`src/rtl/pwm_pkg.sv`:
```
// pwm_pkg: state codes and entry-kind codes shared by pulse_width_meter and its FIFO.
// Latency: n/a (declarations only).
// Backpressure: n/a.
package pwm_pkg;

   // Measurement FSM state codes, kept as plain 2-bit constants for legacy tools
   typedef logic [1:0] state_t;
   localparam state_t ST_IDLE = 2'd0;
   localparam state_t ST_HIGH = 2'd1;
   localparam state_t ST_LOW  = 2'd2;

   // Entry kind tags carried with each measurement
   localparam logic KIND_HIGH = 1'b0;
   localparam logic KIND_LOW  = 1'b1;

   // Bits per FIFO entry for a given counter width: {kind, sat, width}
   function automatic int entry_bits(input int cnt_w);
      return cnt_w + 2;
   endfunction

endpackage

```
`src/rtl/pwm_fifo.sv`:
```
// pwm_fifo: circular FIFO of measurement entries with a registered head entry.
// Latency: a push into an empty FIFO shows on head_o/vld_o the cycle after the push edge; no bypass.
// Backpressure: pop only when vld_o; a push while full is dropped (ovf_o) unless a same-cycle pop frees a slot.
module pwm_fifo #(
   parameter type entry_t = logic [17:0],
   parameter int  DEPTH   = 4
) (
   input  logic   clk,
   input  logic   rst,
   input  logic   push_i,
   input  entry_t push_dat_i,
   input  logic   pop_i,
   output entry_t head_o,
   output logic   vld_o,
   output logic   ovf_o
);

   localparam int AW = $clog2(DEPTH);
   localparam logic [AW:0]   CNT_ONE  = (AW+1)'(1);
   localparam logic [AW:0]   CNT_FULL = (AW+1)'(DEPTH);
   localparam logic [AW-1:0] PTR_ONE  = AW'(1);

   entry_t        mem_q [DEPTH];
   entry_t        head_q, head_d;
   logic [AW-1:0] rd_q, rd_d, wr_q, wr_d;
   logic [AW:0]   cnt_q, cnt_d;
   logic          empty, full, do_push, do_pop;

   assign empty   = (cnt_q == '0);
   assign full    = (cnt_q == CNT_FULL);
   // A pop on an empty FIFO is a no-op; a full FIFO still accepts a push when a pop frees a slot
   assign do_pop  = pop_i & ~empty;
   assign do_push = push_i & (~full | do_pop);
   assign ovf_o   = push_i & full & ~do_pop;
   assign vld_o   = ~empty;
   assign head_o  = head_q;

   // Next pointers, occupancy and head register
   always_comb begin
      rd_d   = rd_q;
      wr_d   = wr_q;
      cnt_d  = cnt_q;
      head_d = head_q;
      if (do_pop)  rd_d = rd_q + PTR_ONE;
      if (do_push) wr_d = wr_q + PTR_ONE;
      case ({do_push, do_pop})
         2'b10:   cnt_d = cnt_q + CNT_ONE;
         2'b01:   cnt_d = cnt_q - CNT_ONE;
         default: cnt_d = cnt_q;
      endcase
      // Head follows the oldest entry; when only one entry is popped, a same-cycle push lands at rd+1
      if (do_pop) begin
         if (cnt_q > CNT_ONE)  head_d = mem_q[rd_d];
         else if (do_push)     head_d = push_dat_i;
      end else if (empty && do_push) begin
         head_d = push_dat_i;
      end
   end

   // Control and head registers
   always_ff @(posedge clk or posedge rst) begin
      if (rst) begin
         rd_q   <= '0;
         wr_q   <= '0;
         cnt_q  <= '0;
         head_q <= '0;
      end else begin
         rd_q   <= rd_d;
         wr_q   <= wr_d;
         cnt_q  <= cnt_d;
         head_q <= head_d;
      end
   end

   // Entry storage; contents are only meaningful behind the occupancy count, so no reset
   always_ff @(posedge clk) begin
      if (do_push) mem_q[wr_q] <= push_dat_i;
   end

endmodule

```
`src/rtl/pulse_width_meter.sv`:
```
// pulse_width_meter: measures high (and optionally low, PWM_LOW_WIDTH_EN) time between edge strobes, queues results.
// Latency: entry visible on m_* the cycle after the closing edge strobe if the FIFO was empty.
// Backpressure: m_valid/m_ready; a measurement arriving while the FIFO is full is dropped and sets ovf_err.
module pulse_width_meter
   import pwm_pkg::*;
#(
   parameter int CNT_W = 16,
   parameter int DEPTH = 4
) (
   input  logic             clk,
   input  logic             rst,
   input  logic             rise_pulse,
   input  logic             fall_pulse,
   output logic             m_valid,
   input  logic             m_ready,
   output logic [CNT_W-1:0] m_width,
   output logic             m_kind,
   output logic             m_sat,
   output logic             ovf_err,
   output logic             seq_err,
   input  logic             clr_err
);

`ifdef PWM_LOW_WIDTH_EN
   localparam logic LOW_EN = 1'b1;
`else
   localparam logic LOW_EN = 1'b0;
`endif

   localparam logic [CNT_W-1:0] CNT_MAX = '1;
   localparam logic [CNT_W-1:0] CNT_ONE = CNT_W'(1);

   // Entry layout; packages cannot take parameters, so the CNT_W-sized struct lives here
   typedef struct packed {
      logic             kind;
      logic             sat;
      logic [CNT_W-1:0] width;
   } entry_t;

   state_t           state_q, state_d;
   logic [CNT_W-1:0] cnt_q, cnt_d, cnt_inc;
   logic             arm_q, arm_d;
   logic             ovf_q, seq_q;
   logic             cnt_sat, counting, push, seq_set, fifo_ovf;
   entry_t           meas, head;

   // FSM, counter and measurement formation
   always_comb begin
      // Counter holds cycles elapsed since the opening strobe minus one; the closing cycle adds one
      cnt_sat    = (cnt_q == CNT_MAX);
      cnt_inc    = cnt_sat ? cnt_q : cnt_q + CNT_ONE;
      meas.kind  = KIND_HIGH;
      meas.sat   = cnt_sat;
      meas.width = cnt_sat ? CNT_MAX : cnt_q + CNT_ONE;
      // Low periods are only timed when they started from a real fall, never from IDLE
      counting   = (state_q == ST_HIGH) | (LOW_EN & arm_q & (state_q == ST_LOW));
      state_d    = state_q;
      cnt_d      = counting ? cnt_inc : cnt_q;
      arm_d      = arm_q;
      push       = 1'b0;
      seq_set    = 1'b0;
      if (rise_pulse && fall_pulse) begin
         seq_set = 1'b1;
      end else begin
         case (state_q)
            ST_IDLE: begin
               if (rise_pulse) begin
                  state_d = ST_HIGH;
                  cnt_d   = '0;
               end else if (fall_pulse) begin
                  state_d = ST_LOW;
                  arm_d   = 1'b0;
               end
            end
            ST_HIGH: begin
               if (fall_pulse) begin
                  push    = 1'b1;
                  state_d = ST_LOW;
                  cnt_d   = '0;
                  arm_d   = 1'b1;
               end else if (rise_pulse) begin
                  seq_set = 1'b1;
                  cnt_d   = '0;
               end
            end
            ST_LOW: begin
               if (rise_pulse) begin
                  if (LOW_EN && arm_q) begin
                     push      = 1'b1;
                     meas.kind = KIND_LOW;
                  end
                  state_d = ST_HIGH;
                  cnt_d   = '0;
               end else if (fall_pulse) begin
                  seq_set = 1'b1;
               end
            end
            default: begin
               state_d = ST_IDLE;
               cnt_d   = '0;
            end
         endcase
      end
   end

   // State, counter and sticky error registers; a new error beats a same-cycle clear
   always_ff @(posedge clk or posedge rst) begin
      if (rst) begin
         state_q <= ST_IDLE;
         cnt_q   <= '0;
         arm_q   <= 1'b0;
         ovf_q   <= 1'b0;
         seq_q   <= 1'b0;
      end else begin
         state_q <= state_d;
         cnt_q   <= cnt_d;
         arm_q   <= arm_d;
         ovf_q   <= (ovf_q & ~clr_err) | fifo_ovf;
         seq_q   <= (seq_q & ~clr_err) | seq_set;
      end
   end

   pwm_fifo #(
      .entry_t (entry_t),
      .DEPTH   (DEPTH)
   ) u_fifo (
      .clk        (clk),
      .rst        (rst),
      .push_i     (push),
      .push_dat_i (meas),
      .pop_i      (m_ready),
      .head_o     (head),
      .vld_o      (m_valid),
      .ovf_o      (fifo_ovf)
   );

   assign m_width = head.width;
   assign m_sat   = head.sat;
   // Without low-width support only high entries exist, so the kind output is forced low
   assign m_kind  = head.kind & LOW_EN;
   assign ovf_err = ovf_q;
   assign seq_err = seq_q;

endmodule

```
`config.mk`:
```
export PLATFORM = ihp-sg13g2
export DESIGN_NAME = pulse_width_meter
export DESIGN_NICKNAME = d
export VERILOG_FILES = /design/src/rtl/pwm_pkg.sv /design/src/rtl/pwm_fifo.sv /design/src/rtl/pulse_width_meter.sv
export SDC_FILE = /design/constraint.sdc
export NUM_CORES = 1
export LEC_CHECK = 0
export ABC_AREA = 1
export BUFFER_PORTS_ARGS = -buffer_cell sg13g2_buf_2
export CELL_PAD_IN_SITES_DETAIL_PLACEMENT = 1
export CELL_PAD_IN_SITES_GLOBAL_PLACEMENT = 2
export CORE_UTILIZATION = 41
export DETAILED_ROUTE_END_ITERATION = 10
export PLACE_DENSITY_LB_ADDON = 0.1
export SLEW_MARGIN = 20
export SYNTH_ARGS = -nofsm -noshare
export SYNTH_HDL_FRONTEND = slang
export SYNTH_HIERARCHICAL = 1
export SYNTH_SLANG_ARGS = --single-unit
```
`constraint.sdc`:
```
create_clock -name clk -period 2.14 [get_ports clk]
set_input_delay 0.428 -clock clk [delete_from_list [all_inputs] [get_ports clk]]
set_output_delay 0.428 -clock clk [all_outputs]
set_load 0.01 [all_outputs]
```
`ihp-sg13g2_excerpts/config.mk`:
```
# Excerpt of ihp-sg13g2/config.mk
# The design's config.mk overrides what is set with ?=.
export DONT_USE_CELLS += \
sg13g2_lgcp_1 \
sg13g2_sighold \
sg13g2_slgcp_1 \
sg13g2_dfrbp_2
export CORE_MARGIN ?= 17.5
export PLACE_DENSITY ?= 0.65
export MIN_ROUTING_LAYER    ?= Metal2
export MAX_ROUTING_LAYER    ?= Metal5
```
`ihp-sg13g2_excerpts/tech.lef`:
```
# Excerpt of ihp-sg13g2/lef/sg13g2_tech.lef
LAYER Metal2
  TYPE ROUTING ;
  DIRECTION VERTICAL ;
  PITCH 0.48 ;
  WIDTH 0.20 ;
END Metal2
LAYER Metal3
  TYPE ROUTING ;
  DIRECTION HORIZONTAL ;
  PITCH 0.42 ;
  WIDTH 0.20 ;
END Metal3
LAYER Metal4
  TYPE ROUTING ;
  DIRECTION VERTICAL ;
  PITCH 0.48 ;
  WIDTH 0.20 ;
END Metal4
LAYER Metal5
  TYPE ROUTING ;
  DIRECTION HORIZONTAL ;
  PITCH 0.42 ;
  WIDTH 0.20 ;
END Metal5
# Excerpt of ihp-sg13g2/lef/sg13g2_stdcell.lef
SITE CoreSite
  CLASS CORE ;
  SIZE 0.48 BY 3.78 ;
END CoreSite
```
`ihp-sg13g2_excerpts/setRC.tcl`:
```
# Excerpt of ihp-sg13g2/setRC.tcl
# Resistance in kohm and capacitance in pF, per um of wire. Final timing uses extracted values instead.
set_layer_rc -layer Metal2 -resistance 2.53519E-03 -capacitance 1.69121E-04
set_layer_rc -layer Metal3 -resistance 1.54329E-03 -capacitance 1.82832E-04
set_layer_rc -layer Metal4 -resistance 6.31424E-04 -capacitance 1.66454E-04
set_layer_rc -layer Metal5 -resistance 6.84051E-04 -capacitance 8.57431E-05
set_wire_rc -signal -resistance 2.07259E-03 -capacitance 1.73072E-04
set_wire_rc -clock -resistance 2.48603E-03 -capacitance 1.44812E-04
```
`ihp-sg13g2_excerpts/cells.lib`:
```
/* An excerpt, not the whole library; the values are those that the flow read. Cells: for some kinds
   of gate, the type with the most total area after synthesis of run 1. Some cells of the worst
   setup path after synthesis of run 1 are included. Delay tables are given for some arcs of that
   path. Everything else is left out. */
/* ihp-sg13g2/lib/sg13g2_stdcell_typ_1p20V_25C.lib */
library (sg13g2_stdcell_typ_1p20V_25C) {
  delay_model : table_lookup;
  capacitive_load_unit (1,pf);
  leakage_power_unit : "1pW";
  time_unit : "1ns";
  voltage_unit : "1V";
  nom_temperature : 25;
  nom_voltage : 1.2;
  operating_conditions (sg13g2_stdcell_typ_1p20V_25C) {
    process : 1;
    temperature : 25;
    voltage : 1.2;
  }
  lu_table_template (TIMING_DELAY_7x7ds1) {
    variable_1 : input_net_transition;
    variable_2 : total_output_net_capacitance;
  }
  cell (sg13g2_dfrbpq_1) {
    area : 48.9888;
    cell_leakage_power : 510.516;
    pin (Q) {
      direction : "output";
      function : "IQ";
    }
    pin (CLK) {
      direction : "input";
      capacitance : 0.00276968;
    }
    pin (D) {
      direction : "input";
      capacitance : 0.00141962;
    }
    pin (RESET_B) {
      direction : "input";
      capacitance : 0.00508666;
    }
    ff (IQ,IQN) {
      clear : "RESET_B'";
      clocked_on : "CLK";
      next_state : "D";
    }
  }
  cell (sg13g2_inv_1) {
    area : 5.4432;
    pin (Y) {
      direction : "output";
      function : "!(A)";
      timing () {
        related_pin : "A";
        timing_sense : negative_unate;
        timing_type : combinational;
        cell_fall (TIMING_DELAY_7x7ds1) {
          index_1 ("0.0186, 0.0966, 0.174, 0.3294, 0.6408, 1.263, 2.5074");
          index_2 ("0.001, 0.0234, 0.039, 0.0648, 0.108, 0.18, 0.3");
          values ( \
            "0.0198838, 0.0721482, 0.106608, 0.163526, 0.258838, 0.417664, 0.68239", \
            "0.0396842, 0.11785, 0.155482, 0.21366, 0.309006, 0.467732, 0.732414", \
            "0.0504068, 0.151895, 0.196172, 0.259858, 0.357974, 0.517016, 0.781368", \
            "0.0639681, 0.20284, 0.259958, 0.33725, 0.447722, 0.613551, 0.87889", \
            "0.0825663, 0.278092, 0.355484, 0.457674, 0.59548, 0.788178, 1.07181", \
            "0.10692, 0.382434, 0.493138, 0.633677, 0.820791, 1.06594, 1.40599", \
            "0.138582, 0.518518, 0.678865, 0.883179, 1.1421, 1.4823, 1.92415" \
          );
        }
      }
    }
    pin (A) {
      direction : "input";
      capacitance : 0.00286745;
    }
  }
  cell (sg13g2_nand2_1) {
    area : 7.2576;
    cell_leakage_power : 81.2456;
    pin (Y) {
      direction : "output";
      function : "!(A*B)";
    }
    pin (A) {
      direction : "input";
      capacitance : 0.00288593;
    }
    pin (B) {
      direction : "input";
      capacitance : 0.00297812;
    }
  }
  cell (sg13g2_nand2_2) {
    area : 10.8864;
    pin (Y) {
      direction : "output";
      function : "!(A*B)";
      timing () {
        related_pin : "A";
        timing_sense : negative_unate;
        timing_type : combinational;
        cell_rise (TIMING_DELAY_7x7ds1) {
          index_1 ("0.0186, 0.0966, 0.174, 0.3294, 0.6408, 1.263, 2.5074");
          index_2 ("0.001, 0.0468, 0.078, 0.1296, 0.216, 0.36, 0.6");
          values ( \
            "0.0204448, 0.0866931, 0.130066, 0.201709, 0.321519, 0.521535, 0.854174", \
            "0.0389719, 0.129352, 0.17423, 0.246253, 0.366263, 0.566894, 0.898911", \
            "0.0479238, 0.162963, 0.213153, 0.287989, 0.408361, 0.608127, 0.94122", \
            "0.0586559, 0.215349, 0.278572, 0.365618, 0.493871, 0.696396, 1.0294", \
            "0.0700427, 0.290943, 0.376267, 0.490198, 0.644725, 0.866484, 1.20814", \
            "0.0791267, 0.387389, 0.510154, 0.665455, 0.870482, 1.14542, 1.53377", \
            "0.0791996, 0.503868, 0.678895, 0.90381, 1.19155, 1.56492, 2.05927" \
          );
        }
      }
    }
    pin (A) {
      direction : "input";
      capacitance : 0.00559162;
    }
    pin (B) {
      direction : "input";
      capacitance : 0.00571313;
    }
  }
  cell (sg13g2_o21ai_1) {
    area : 9.072;
    cell_leakage_power : 126.64;
    pin (Y) {
      direction : "output";
      function : "!((A1+A2)*B1)";
    }
    pin (A1) {
      direction : "input";
      capacitance : 0.00337155;
    }
    pin (A2) {
      direction : "input";
      capacitance : 0.0033406;
    }
    pin (B1) {
      direction : "input";
      capacitance : 0.00320963;
    }
  }
}
```
Word level (Yosys, flattened, before mapping)
Memory sizes are Yosys's and may differ from the RTL's. Index checks and enable logic that the tools add are counted. Widths: inputs -> output; s select.

Order comparisons: 1. Reduce and logical (&&, ||, !) cells: 9. Bitwise gates (word level): 14. Add/sub/neg operators: 5. Eq/ne operators: 8. Muxes and demuxes: 27.

Operators with widths (count): $mux 16 (6); $mux 17 (4); $pmux 16 s2 (1); $add 16x1->16 const B (1); $eq 16x16->1 const B (1); $mux 1 (9); $mux 2 (4); $and 1x1->1 (6); $pmux 2 s3 (1); $pmux 3 s2 (1); $not 1->1 (5); $add 2x1->2 const B (2); $eq 2x1->1 const B (2); $eq 2x2->1 const B (2); $reduce_and 2->1 (2); $reduce_bool 2->1 (2); $add 3x1->3 const B (1); $eq 3x3->1 const B (1); $gt 3x1->1 const B (1); $logic_not 3->1 (1); $ne 3x2->1 const B (1); $or 1x1->1 (3); $sub 3x1->3 const B (1); $logic_and 1x1->1 (2); 4 further kinds (4).

RAM bits: 68. Memories: 1. Register bits: 44. Logic and storage cells: 74. Input port bits: 6.

Memory list: u_fifo.mem_q (words 4, width 17, rd ports 1, clocked after memory_dff 0, write ports 1, line pwm_fifo.sv:23) `entry_t mem_q [DEPTH];`.

Longest topological paths before layout
Gate-level depths: netlist of run 1.

Depth after elaboration: 8. Gate-level depth with buffers: 14.

Cells and area by module
Netlist of run 1, hierarchy kept.

By module, submodules not included: pwm_fifo (area an instance 9144.6 um2, seq. area each 4751.9 um2, times used 1, cells an instance 561); pulse_width_meter (area an instance 2346.0 um2, seq. area each 979.8 um2, times used 1, cells an instance 161).

Least setup slack after synthesis of run 1
OpenSTA, ideal clock, no wires.

Kind: register to register. From: reg, netlist name cnt_q[0]. To: reg u_fifo.head_q (netlist bit u_fifo/head_o[12]). Cell stages (with the launch flop): 15. Period minus slack after synthesis: 1.804 ns. Data arrival time: 1.687 ns. Path buffers: 2. Setup slack: 0.336 ns. Cells stage by stage: dfrbpq_1 nand2_2 nor3_2 nand4_1 nor3_2 nand4_1 nor3_2 nand3_1 buf_4 buf_16 nand2_2 inv_1 a21oi_1 nand2_2 nand2_2.

RTL lines: end signal: assignment (line pwm_fifo.sv:66) `head_q <= '0;`; end signal: assignment (line pwm_fifo.sv:71) `head_q <= head_d;`; end: declaration (line pwm_fifo.sv:24) `entry_t head_q, head_d;`.

Cells and area after synthesis of run 1, for the excerpt's cell types
Instances and area: dfrbpq_1 (count 117, total area 5731.7 um2); nand2_1 (count 106, total area 769.3 um2); o21ai_1 (count 83, total area 753.0 um2); nand2_2 (count 50, total area 544.3 um2); inv_1 (count 72, total area 391.9 um2); other types (26) (count 294, total area 3300.4 um2); total (count 722, total area 11490.6 um2).

Worst setup path after synthesis of run 1, arc by arc
OpenSTA, ideal clock, no wires.

Kind: register to register. Launch clock arrival: 0.0000 ns.

Arcs: dfrbpq_1 (pins CLK -> Q, edge in and out rise -> rise, input transition 0.0000 ns, fanout 4, load 0.0171 pF, arc delay 0.1941 ns, arrival at the output 0.1941 ns); nand2_2 (pins B -> Y, edge in and out rise -> fall, input transition 0.0789 ns, fanout 3, load 0.0136 pF, arc delay 0.0822 ns, arrival at the output 0.2763 ns); nor3_2 (pins C -> Y, edge in and out fall -> rise, input transition 0.0600 ns, fanout 4, load 0.0132 pF, arc delay 0.1147 ns, arrival at the output 0.3910 ns); nand4_1 (pins A -> Y, edge in and out rise -> fall, input transition 0.1227 ns, fanout 4, load 0.0162 pF, arc delay 0.2190 ns, arrival at the output 0.6100 ns); nor3_2 (pins C -> Y, edge in and out fall -> rise, input transition 0.2163 ns, fanout 3, load 0.0106 pF, arc delay 0.1393 ns, arrival at the output 0.7493 ns); nand4_1 (pins A -> Y, edge in and out rise -> fall, input transition 0.1286 ns, fanout 4, load 0.0165 pF, arc delay 0.2242 ns, arrival at the output 0.9736 ns); nor3_2 (pins C -> Y, edge in and out fall -> rise, input transition 0.2206 ns, fanout 4, load 0.0117 pF, arc delay 0.1463 ns, arrival at the output 1.1198 ns); nand3_1 (pins A -> Y, edge in and out rise -> fall, input transition 0.1358 ns, fanout 1, load 0.0036 pF, arc delay 0.0955 ns, arrival at the output 1.2154 ns); buf_4 (pins A -> X, edge in and out fall -> fall, input transition 0.0738 ns, fanout 6, load 0.0310 pF, arc delay 0.1099 ns, arrival at the output 1.3253 ns); buf_16 (pins A -> X, edge in and out fall -> fall, input transition 0.0397 ns, fanout 10, load 0.0523 pF, arc delay 0.0823 ns, arrival at the output 1.4076 ns); nand2_2 (pins A -> Y, edge in and out fall -> rise, input transition 0.0264 ns, fanout 2, load 0.0088 pF, arc delay 0.0339 ns, arrival at the output 1.4415 ns); inv_1 (pins A -> Y, edge in and out rise -> fall, input transition 0.0398 ns, fanout 5, load 0.0162 pF, arc delay 0.0654 ns, arrival at the output 1.5069 ns); a21oi_1 (pins A1 -> Y, edge in and out fall -> rise, input transition 0.0580 ns, fanout 1, load 0.0060 pF, arc delay 0.0898 ns, arrival at the output 1.5967 ns); nand2_2 (pins B -> Y, edge in and out rise -> fall, input transition 0.0867 ns, fanout 1, load 0.0055 pF, arc delay 0.0652 ns, arrival at the output 1.6619 ns); nand2_2 (pins A -> Y, edge in and out fall -> rise, input transition 0.0360 ns, fanout 1, load 0.0014 pF, arc delay 0.0252 ns, arrival at the output 1.6872 ns).

Data arrival time: 1.6872 ns. Data required time: 2.0227 ns. Setup slack: 0.3355 ns.

==> results of run 1 <==
worst max-delay path, delay by kind of cell (launching register included):
family                 cells  cell delay [ps]
flip-flops                 1              230
AND/OR/NAND/NOR           10             1250
buffers and inverters      3              340
AO/OA/AOI/OAI              1              110
layer usage:
layer	vias up	wire length, µm	share of wire, %	global-route usage [%]
Metal5	-	53	0.24	0
Metal4	3	203	0.90	0.101
Metal3	49	10700	48	13.5
Metal2	2214	11500	51	18.6
Metal1	2530	-	-	-
layout make-up:
| cell class | count | share of cell area (%) |
|---|---|---|
| timing repair buffer | 95 | 6.17 |
| tie | 69 | 4.03 |
| inverter | 73 | 3.38 |
| sequential | 112 | 44.2 |
| clock buffer | 17 | 6.03 |
| multi-input combinational | 464 | 36.2 |
worst paths after layout:
kind                                     start             endpoint  slack [ps]  depth (start not counted)
setup reg to reg                      cnt_q[0]     u_fifo/head_o[6]         110                         14
min in group asynchronous                  rst             cnt_q[2]         520                          2
setup / recovery                      cnt_q[0]     u_fifo/head_o[6]         110                         14
hold / removal                         clr_err              seq_err         270                          2
hold reg to reg            u_fifo/mem_q[3][11]  u_fifo/mem_q[3][11]         290                          2
max in group asynchronous                  rst    u_fifo/head_o[10]        1100                          4
registers in the layout, summed over array words and instances, names as in the netlist:
register / count
u_fifo/mem_q: 68
u_fifo/head_o: 17
cnt_q: 16
u_fifo/cnt_q: 3
state_q: 2
u_fifo/rd_q: 2
u_fifo/wr_q: 2
ovf_err: 1
seq_err: 1
power by group through the flow:
stage / Clock (mW) / Sequential (mW) / Combinational [mW]
after floorplan: 0 / 4.25 / 2.30
after global placement: 0 / 4.31 / 2.80
after detailed placement: 0 / 4.34 / 2.85
after CTS: 1.75 / 4.31 / 2.86
after global routing: 1.83 / 4.37 / 3.19
final: 1.71 / 4.30 / 2.84
repair_timing:
item / CTS / global route
endpoints found under the setup margin: 0 / 46
resized for setup: 0 / 4
endpoints found under the hold margin: 0 / 0
setup buffers: 0 / 7
metrics by stage:
stage          hold slack, ps  power (mW)  cells  area (µm²)
3_5_place_dp              280        7.18    806       11600
6_report                  275        8.86    830       12400
2_1_floorplan             266        6.55    763       11500
3_3_place_gp              277        7.11    806       11600
4_1_cts                   261        8.93    823       12400
5_1_grt                   258        9.39    830       12400
==> flow_metrics.tcl, run 1 <==
set metrics [dict create \
    hold_viol 0 \
    maxCapViolations 0 \
    cts_tree "done" \
    layout_commonest_cell "dfrbpq_1" \
    dr.pass1.iters 4 \
    area_delta_synth_final_pct 12.3 \
    syn_area_per_cell_um2 15.9 \
    start_util_pct 41.5 \
    p_leak_nw 877 \
    timing.fmax_mhz 492 \
    layout_min_cycle_time_ps 2030 \
    multi_input_area_um2 4500 \
    finalWeightedCongestion 0.456 \
    pwr-share-clk_pct 19.3 \
    combinationalPowerShare_pct 32.1 \
    run_status "complete, but fails checks" \
    power_density_nw_per_um2 713 \
    seq_area_um2 5490 \
    slew_headroom_pct 84.0 \
    clkTransAtPathRegs_ps 30 \
    synth_cells 696 \
    route.detailed.drc 0 \
    hpwl_um 17200 \
    pin_count 27 \
    post-route-util_pct 46.7 \
    final_cell_mix "dfrbpq_1, nand2_1, o21ai_1" \
    numCtsBuffers 17 \
    violations "max-fanout violations" \
    nets 838 \
    core_area_um2 26600 \
    viasPerCell 5.78 \
    crit_path_cell_trace "nand2_2, nor3_2, nand4_1, nor3_2, nand4_1, nor3_2, nand3_1, buf_1, buf_4, nand2_2, inv_1, a21oi_1, nand2_2, nand2_2" \
    crit_fanout 8 \
    slowest_delay_ps 230 \
    drtIter0Drc 251 \
    post-route-period-util_pct 94.9 \
    clock_sinks 112 \
    grt_pass1_vias 5282 \
    cts_root_buf "buf_8" \
    finClkSkew_ps 14.8 \
    clk_latency_ps 310 \
    drv_fanout 1 \
    worstMarginPinSlew_ps 400 \
    routed_wl_um 22500 \
    min_path_type "in -> reg" \
    ant_nets 0 \
    p_int_mw 6.26 \
    arrival_ps 2230 \
    critPathLaunchType "register" \
    worstSetupPathType "reg -> reg" \
    well_tap_count 0 \
    post_drt_wl_per_cell_um 27.2 \
    grtUsageTotal_pct 7.93 \
    antenna_cells 0 \
    sw_frac_of_total_pct 29.3 \
    fp-row-count 43 \
    antenna_found_initial 0 \
    ys_warn_count 4 \
    die_h_um 199 \
    final.setup.tns_ps 0 \
    cts_buffer_depth 2 \
    dieArea_um2 39700 \
    p_switching_mw 2.59 \
    cp_common_cell "nand2_2" \
    netlist_area_um2 11100 \
    fp.dieW_um 199 \
    slowest_stage "dfrbpq_1" \
    numPortBuffers 25 \
    rsz0062_at_grt "false" \
    endpoint_kind "register" \
    grt_pass1_wl_um 35600 \
    slew_violations 0 \
    crit_required_ps 2340 \
    seqPwrFrac_pct 48.6 \
    dp_slack_ps 51.9 \
    postCtsHoldBufs 0 \
    worst_slack_ps 109 \
    setup_violations 0 \
    grt_max_degree 17 \
    ir_worst_vdd_mv 6.16 \
    drive_above_1_share_pct 18.6 \
    n_fill_cell 1864 \
    htree_num_levels 4 \
    grt_remaining_overflow 0 \
    vias 4796 \
]
Note: power is estimated with default switching activity, not from simulation.
==> run 2: changes to the inputs <==
--- a/config.mk
+++ b/config.mk
@@ -7,6 +7,7 @@
 export LEC_CHECK = 0
 export ABC_AREA = 1
 export BUFFER_PORTS_ARGS = -buffer_cell sg13g2_buf_2
+export CAP_MARGIN = 20
 export CELL_PAD_IN_SITES_DETAIL_PLACEMENT = 1
 export CELL_PAD_IN_SITES_GLOBAL_PLACEMENT = 2
 export CORE_UTILIZATION = 41
==> constraint.sdc (replaced) <==
create_clock -name clk -period 2.14 [get_ports clk]
set_input_delay 0.107 -clock clk [delete_from_list [all_inputs] [get_ports clk]]
set_output_delay 0.107 -clock clk [all_outputs]
set_load 0.01 [all_outputs]
==> run 2 against run 1 <==
The flow still finishes with violations (max-fanout violations). Register-to-register slack improved by 130 ps. Global-route usage about the same. First-iteration DRC count decreased by 15%. Highest routed layer unchanged. Wire length decreased by 0.99%. Maximum frequency increased by 6.8%. Via count decreased by 0.23%. Sequential power about the same.
==> flow_metrics.tcl, run 2 (synthesized netlist as in run 1, its figures left out) <==
set metrics [dict create \
    ir_worst_vdd_mv 12.8 \
    run_status "complete, but fails checks" \
    violations "max-fanout violations" \
    cts_tree "done" \
    p_leak_nw 873 \
    place_inst 810 \
    rsz0062_at_grt "false" \
    cts_root_buf "buf_8" \
    crit_fanout 5 \
    maxCapViolations 0 \
    numCtsBuffers 17 \
    well_tap_count 0 \
    htree_num_levels 4 \
    dr_wl_metal3_um 11100 \
    power_density_nw_per_um2 713 \
    cp-startpoint "cnt_q[0]" \
    finClkSkew_ps 3.10 \
    clock_sinks 112 \
    wl_metal2_um 11000 \
    metal2_usage_pct 17.7 \
    fp.dieW_um 199 \
    start_util_pct 41.5 \
    multi_input_area_um2 4500 \
    layout_commonest_cell "dfrbpq_1" \
    dieArea_um2 39700 \
    placed_area_um2 11700 \
    grt_pass1_wl_um 35600 \
    post_drt_wl_per_cell_um 26.9 \
    hold_viol 0 \
    slew_headroom_pct 79.5 \
    pwr-share-clk_pct 19.4 \
    hpwl_um 17100 \
    drv_fanout 1 \
    die_h_um 199 \
    grtUsageTotal_pct 7.91 \
    viasPerCell 5.76 \
    post-route-period-util_pct 88.8 \
    arrival_ps 2090 \
    n_fill_cell 1851 \
    sw_frac_of_total_pct 29.2 \
    endpoint_kind "register" \
    rr_startpoint "cnt_q[0]" \
    vias 4785 \
    drtIter0Drc 214 \
    p_int_mw 6.28 \
    largest_register "u_fifo/mem_q" \
    slew_violations 0 \
    antenna_found_initial 0 \
    numPortBuffers 25 \
    final_cell_mix "dfrbpq_1, nand2_1, o21ai_1" \
    crit_required_ps 2330 \
    worstSetupPathType "reg -> reg" \
    ant_nets 0 \
    largest_reg_flops 68 \
    finalWeightedCongestion 0.457 \
    p_switching_mw 2.60 \
    grt_busiest_layer "Metal2" \
    final.setup.tns_ps 0 \
    grt_remaining_overflow 0 \
    worstMarginPinSlew_ps 513 \
    nets 839 \
    core_area_um2 26600 \
    seqPwrFrac_pct 48.4 \
    grt_pass1_vias 5279 \
    clk_latency_ps 300 \
    seq_area_um2 5490 \
    cts_buffer_depth 2 \
    layout.cells.non_filler 831 \
    clkTransAtPathRegs_ps 30 \
    min_path_type "in -> async" \
    route.detailed.drc 0 \
    cts_resized 0 \
    area_delta_synth_final_pct 12.7 \
    routed_wl_um 22300 \
    combinationalPowerShare_pct 32.2 \
    critPathLaunchType "register" \
    grtUsagemetal3_pct 14.2 \
    layout_min_cycle_time_ps 1900 \
    pin_count 27 \
    use_metal4_pct 0.0112 \
    final_cell_area_um2 12500 \
    timing.fmax_mhz 526 \
    drive_above_1_share_pct 18.8 \
    setup_violations 0 \
    fp-row-count 43 \
    dr_wl_metal4_um 224 \
    grt_max_degree 17 \
    antenna_cells 0 \
    dr.pass1.iters 4 \
]
## run 2: changes by cell type in the layout (fill, tap and decap cells not counted), sizes merged
cell | before | now
dlygate4sd3 | 0 | 2
buf | 112 | 111
## run 2: area by class of cell
class                      count  area share (%)
sequential                   112            44.1
clock buffer                  17            6.02
tie                           69            4.02
multi-input combinational    464            36.1
inverter                      73            3.32
timing repair buffer          96            6.47
## run 2: worst max-delay path, cell delays in order, from the launching register on
cell and delay, ps:
dfrbpq_1 220, nand2_2 100, nor3_2 100, nand4_1 170, nor3_2 150, nand4_1 180, nor3_2 160, nand3_1 160
buf_1 100, buf_1 90, nand2_1 60, inv_1 100, a21oi_1 110, nand2_2 70, nand2_2 30
## run 2: timing repair
action | 4_1_cts | 5_1_grt
setup buffers | 0 | 2
hold endpoints to repair | 2 | 0
hold buffers | 2 | 0
endpoints found under the setup margin | 0 | 8
## run 2: path summary, 6_finish.rpt
kind                                       end  slack (ps)  depth (start not counted)
setup / recovery              u_fifo/head_o[4]         240                         14
max in group asynchronous     u_fifo/head_o[9]        1370                          4
setup reg to reg              u_fifo/head_o[4]         240                         14
min in group clk                    state_q[1]          70                          4
hold / removal                 u_fifo/cnt_q[2]          70                          2
hold reg to reg            u_fifo/mem_q[0][16]         290                          2
## run 2: routing by layer
layer | vias to the layer above | share of wire [%]
Metal5 | - | 0.027
Metal3 | 49 | 50
Metal4 | 2 | 1.0
Metal2 | 2207 | 49
Metal1 | 2527 | -
## run 2: stage by stage
step / power, mW / utilization [%] / hold WS, ps / setup WS (ps)
floorplan: 6.55 / - / 188 / 336
global placement: 7.12 / 43.8 / 258 / 259
finish: 8.88 / 46.8 / 66.0 / 239
CTS: 8.96 / 46.7 / 46.7 / 141
detailed placement: 7.21 / 43.8 / 262 / 154
global route: 9.44 / 46.8 / 72.2 / 70.5
## run 2: power by group through the flow
| stage | Clock [mW] | Combinational (mW) | Sequential (mW) |
|---|---|---|---|
| finish | 1.73 | 2.86 | 4.29 |
| global route | 1.84 | 3.23 | 4.37 |
| CTS | 1.76 | 2.90 | 4.30 |
| detailed placement | 0 | 2.88 | 4.33 |
| global placement | 0 | 2.81 | 4.31 |
| floorplan | 0 | 2.30 | 4.25 |
==> run 3: changes to the inputs <==
--- a/config.mk
+++ b/config.mk
@@ -5,13 +5,13 @@
 export SDC_FILE = /design/constraint.sdc
 export NUM_CORES = 1
 export LEC_CHECK = 0
-export ABC_AREA = 1
-export BUFFER_PORTS_ARGS = -buffer_cell sg13g2_buf_2
+export ABC_AREA = 0
 export CAP_MARGIN = 20
 export CELL_PAD_IN_SITES_DETAIL_PLACEMENT = 1
 export CELL_PAD_IN_SITES_GLOBAL_PLACEMENT = 2
 export CORE_UTILIZATION = 41
 export DETAILED_ROUTE_END_ITERATION = 10
+export DONT_BUFFER_PORTS = 1
 export PLACE_DENSITY_LB_ADDON = 0.1
 export SLEW_MARGIN = 20
 export SYNTH_ARGS = -nofsm -noshare
==> run 3 against run 2 <==
The run still ends with max-fanout violations unresolved. Sequential power fell by 17%. Core utilization decreased by 0.39 points. First-iteration DRC count grew 30%. Clock skew is 1.9 ps higher. Via count rose by 13%. Maximum frequency is 3.2% higher. Non-clock buffer count fell by 10. Die area increased by 6.0%. Power shrank 25%. Synthesized area rose by 7.3%. Cell area increased by 5.0%. Critical endpoint is now u_fifo/head_o[12]. Largest power group unchanged.
==> flow_metrics.tcl, run 3 <==
set metrics [dict create \
    slowest_stage "nor4_1" \
    cts_root_buf "buf_8" \
    clk_latency_ps 300 \
    sw_frac_of_total_pct 24.9 \
    seq_area_um2 5490 \
    grt_busiest_layer "Metal2" \
    syn_area_per_cell_um2 17.0 \
    min_path_type "in -> reg" \
    crit_buf_inv 0 \
    worstSetupPathType "reg -> reg" \
    crit_fanout 8 \
    synth_cells 698 \
    post_drt_wl_per_cell_um 32.1 \
    worst_hold_slack_ps 12.5 \
    ir_worst_vdd_mv 4.83 \
    clock_sinks 112 \
    layout_min_cycle_time_ps 1840 \
    power_density_nw_per_um2 507 \
    final_cell_mix "dfrbpq_1, buf_1, mux2_1" \
    netlist_area_um2 11900 \
    die_h_um 205 \
    grtUsageTotal_pct 8.48 \
    ant_nets 0 \
    hpwl_um 19700 \
    numPortBuffers 0 \
    cts_tree "done" \
    finalWeightedCongestion 0.456 \
    crit_path_cell_trace "nand4_1, nor4_1, a21oi_1, a21oi_1, and2_1, a21o_1, nor3_1, a221oi_1" \
    worst_slack_ps 297 \
    post-route-util_pct 46.4 \
    metal2_usage_pct 21.4 \
    htree_num_levels 4 \
    p_int_mw 4.98 \
    timing.fmax_mhz 543 \
    maxCapViolations 0 \
    grt_remaining_overflow 0 \
    ys_warn_count 4 \
    route.detailed.drc 0 \
    slew_violations 0 \
    fp.dieW_um 205 \
    clkTransAtPathRegs_ps 30 \
    violations "max-fanout violations" \
    arrival_ps 2010 \
    slew_headroom_pct 79.1 \
    critPathLaunchType "register" \
    hold_viol 0 \
    grt_max_degree 45 \
    wl_metal2_um 14000 \
    largest_register "u_fifo/mem_q" \
    dr_wl_metal4_um 717 \
    slowest_delay_ps 360 \
    crit_required_ps 2310 \
    start_util_pct 42.1 \
    routed_wl_um 25900 \
    use_metal4_pct 0.211 \
    n_fill_cell 1919 \
    cp_top_family "simple AND/OR/NAND/NOR gates" \
    largest_reg_flops 68 \
    endpoint_kind "register" \
    grtUsagemetal3_pct 13.2 \
    well_tap_count 0 \
    layout_commonest_cell "dfrbpq_1" \
    dieArea_um2 42100 \
    multi_input_area_um2 5330 \
    antenna_cells 0 \
    p_switching_mw 1.65 \
    cts_buffer_depth 2 \
    grt_pass1_wl_um 40700 \
    setup_violations 0 \
    drv_fanout 1 \
    dp_slack_ps 23.1 \
    finClkSkew_ps 4.98 \
    drtIter0Drc 278 \
    numCtsBuffers 17 \
    drive_above_1_share_pct 3.72 \
    rsz0062_at_grt "false" \
    dr.pass1.iters 4 \
    core_area_um2 28200 \
    run_status "complete, but fails checks" \
    dr_wl_metal3_um 11200 \
    grt_pass1_vias 5762 \
    worstMarginPinSlew_ps 525 \
    area_delta_synth_final_pct 10.3 \
    fp-row-count 44 \
    p_leak_nw 935 \
    final.setup.tns_ps 0 \
    antenna_found_initial 0 \
    cp_common_cell "a21oi_1" \
    vias 5410 \
    combinationalPowerShare_pct 20.2 \
    seqPwrFrac_pct 53.9 \
    post-route-period-util_pct 86.1 \
    nets 815 \
    viasPerCell 6.70 \
    pwr-share-clk_pct 25.9 \
    pin_count 27 \
    cts_resized 0 \
]
## run 3: timing repair
item	CTS	global route
endpoints found under the hold margin	7	0
setup buffers	0	2
setup endpoints to repair	0	5
hold buffers	7	0
## run 3: final timing paths
check	startpoint	end	slack [ps]	cells after the start
hold reg to reg	u_fifo/mem_q[1][10]	u_fifo/mem_q[1][10]	320	1
setup / recovery	cnt_q[2]	u_fifo/head_o[12]	300	8
hold / removal	m_ready	u_fifo/cnt_q[0]	10	3
min in group asynchronous	rst	u_fifo/cnt_q[0]	90	1
setup reg to reg	cnt_q[2]	u_fifo/head_o[12]	300	8
max in group asynchronous	rst	cnt_q[8]	1260	4
## run 3: power by group through the flow
stage / registers (mW) / logic [mW] / clock network, mW
2_1_floorplan: 3.51 / 1.07 / 0
3_3_place_gp: 3.61 / 1.30 / 0
3_5_place_dp: 3.61 / 1.32 / 0
4_1_cts: 3.59 / 1.34 / 1.75
5_1_grt: 3.62 / 1.49 / 1.82
6_report: 3.57 / 1.34 / 1.72
## run 3: routing by layer
layer | share of wire [%] | up-vias
Metal1 | - | 2711
Metal2 | 54 | 2569
Metal3 | 43 | 126
Metal4 | 2.8 | 4
Metal5 | 0.089 | -
## run 3: final cells by class
class | instances | area share (%)
Tie cell | 69 | 3.83
Timing Repair Buffer | 86 | 5.63
Multi-Input combinational cell | 472 | 40.7
Sequential cell | 112 | 41.9
Inverter | 51 | 2.14
Clock buffer | 17 | 5.73
## run 3: through the flow
stage / area, µm² / cells / power (mW)
6_report: 13100 / 807 / 6.63
5_1_grt: 13100 / 807 / 6.93
3_3_place_gp: 12200 / 781 / 4.90
2_1_floorplan: 12300 / 765 / 4.57
3_5_place_dp: 12200 / 781 / 4.93
4_1_cts: 13100 / 805 / 6.67
## run 3: worst reg2reg max path: stages (launching register included)
cell and delay (ps):
dfrbpq_1 260, nand4_1 330, nor4_1 360, a21oi_1 140
a21oi_1 250, and2_1 150, a21o_1 70, nor3_1 40
a221oi_1 120
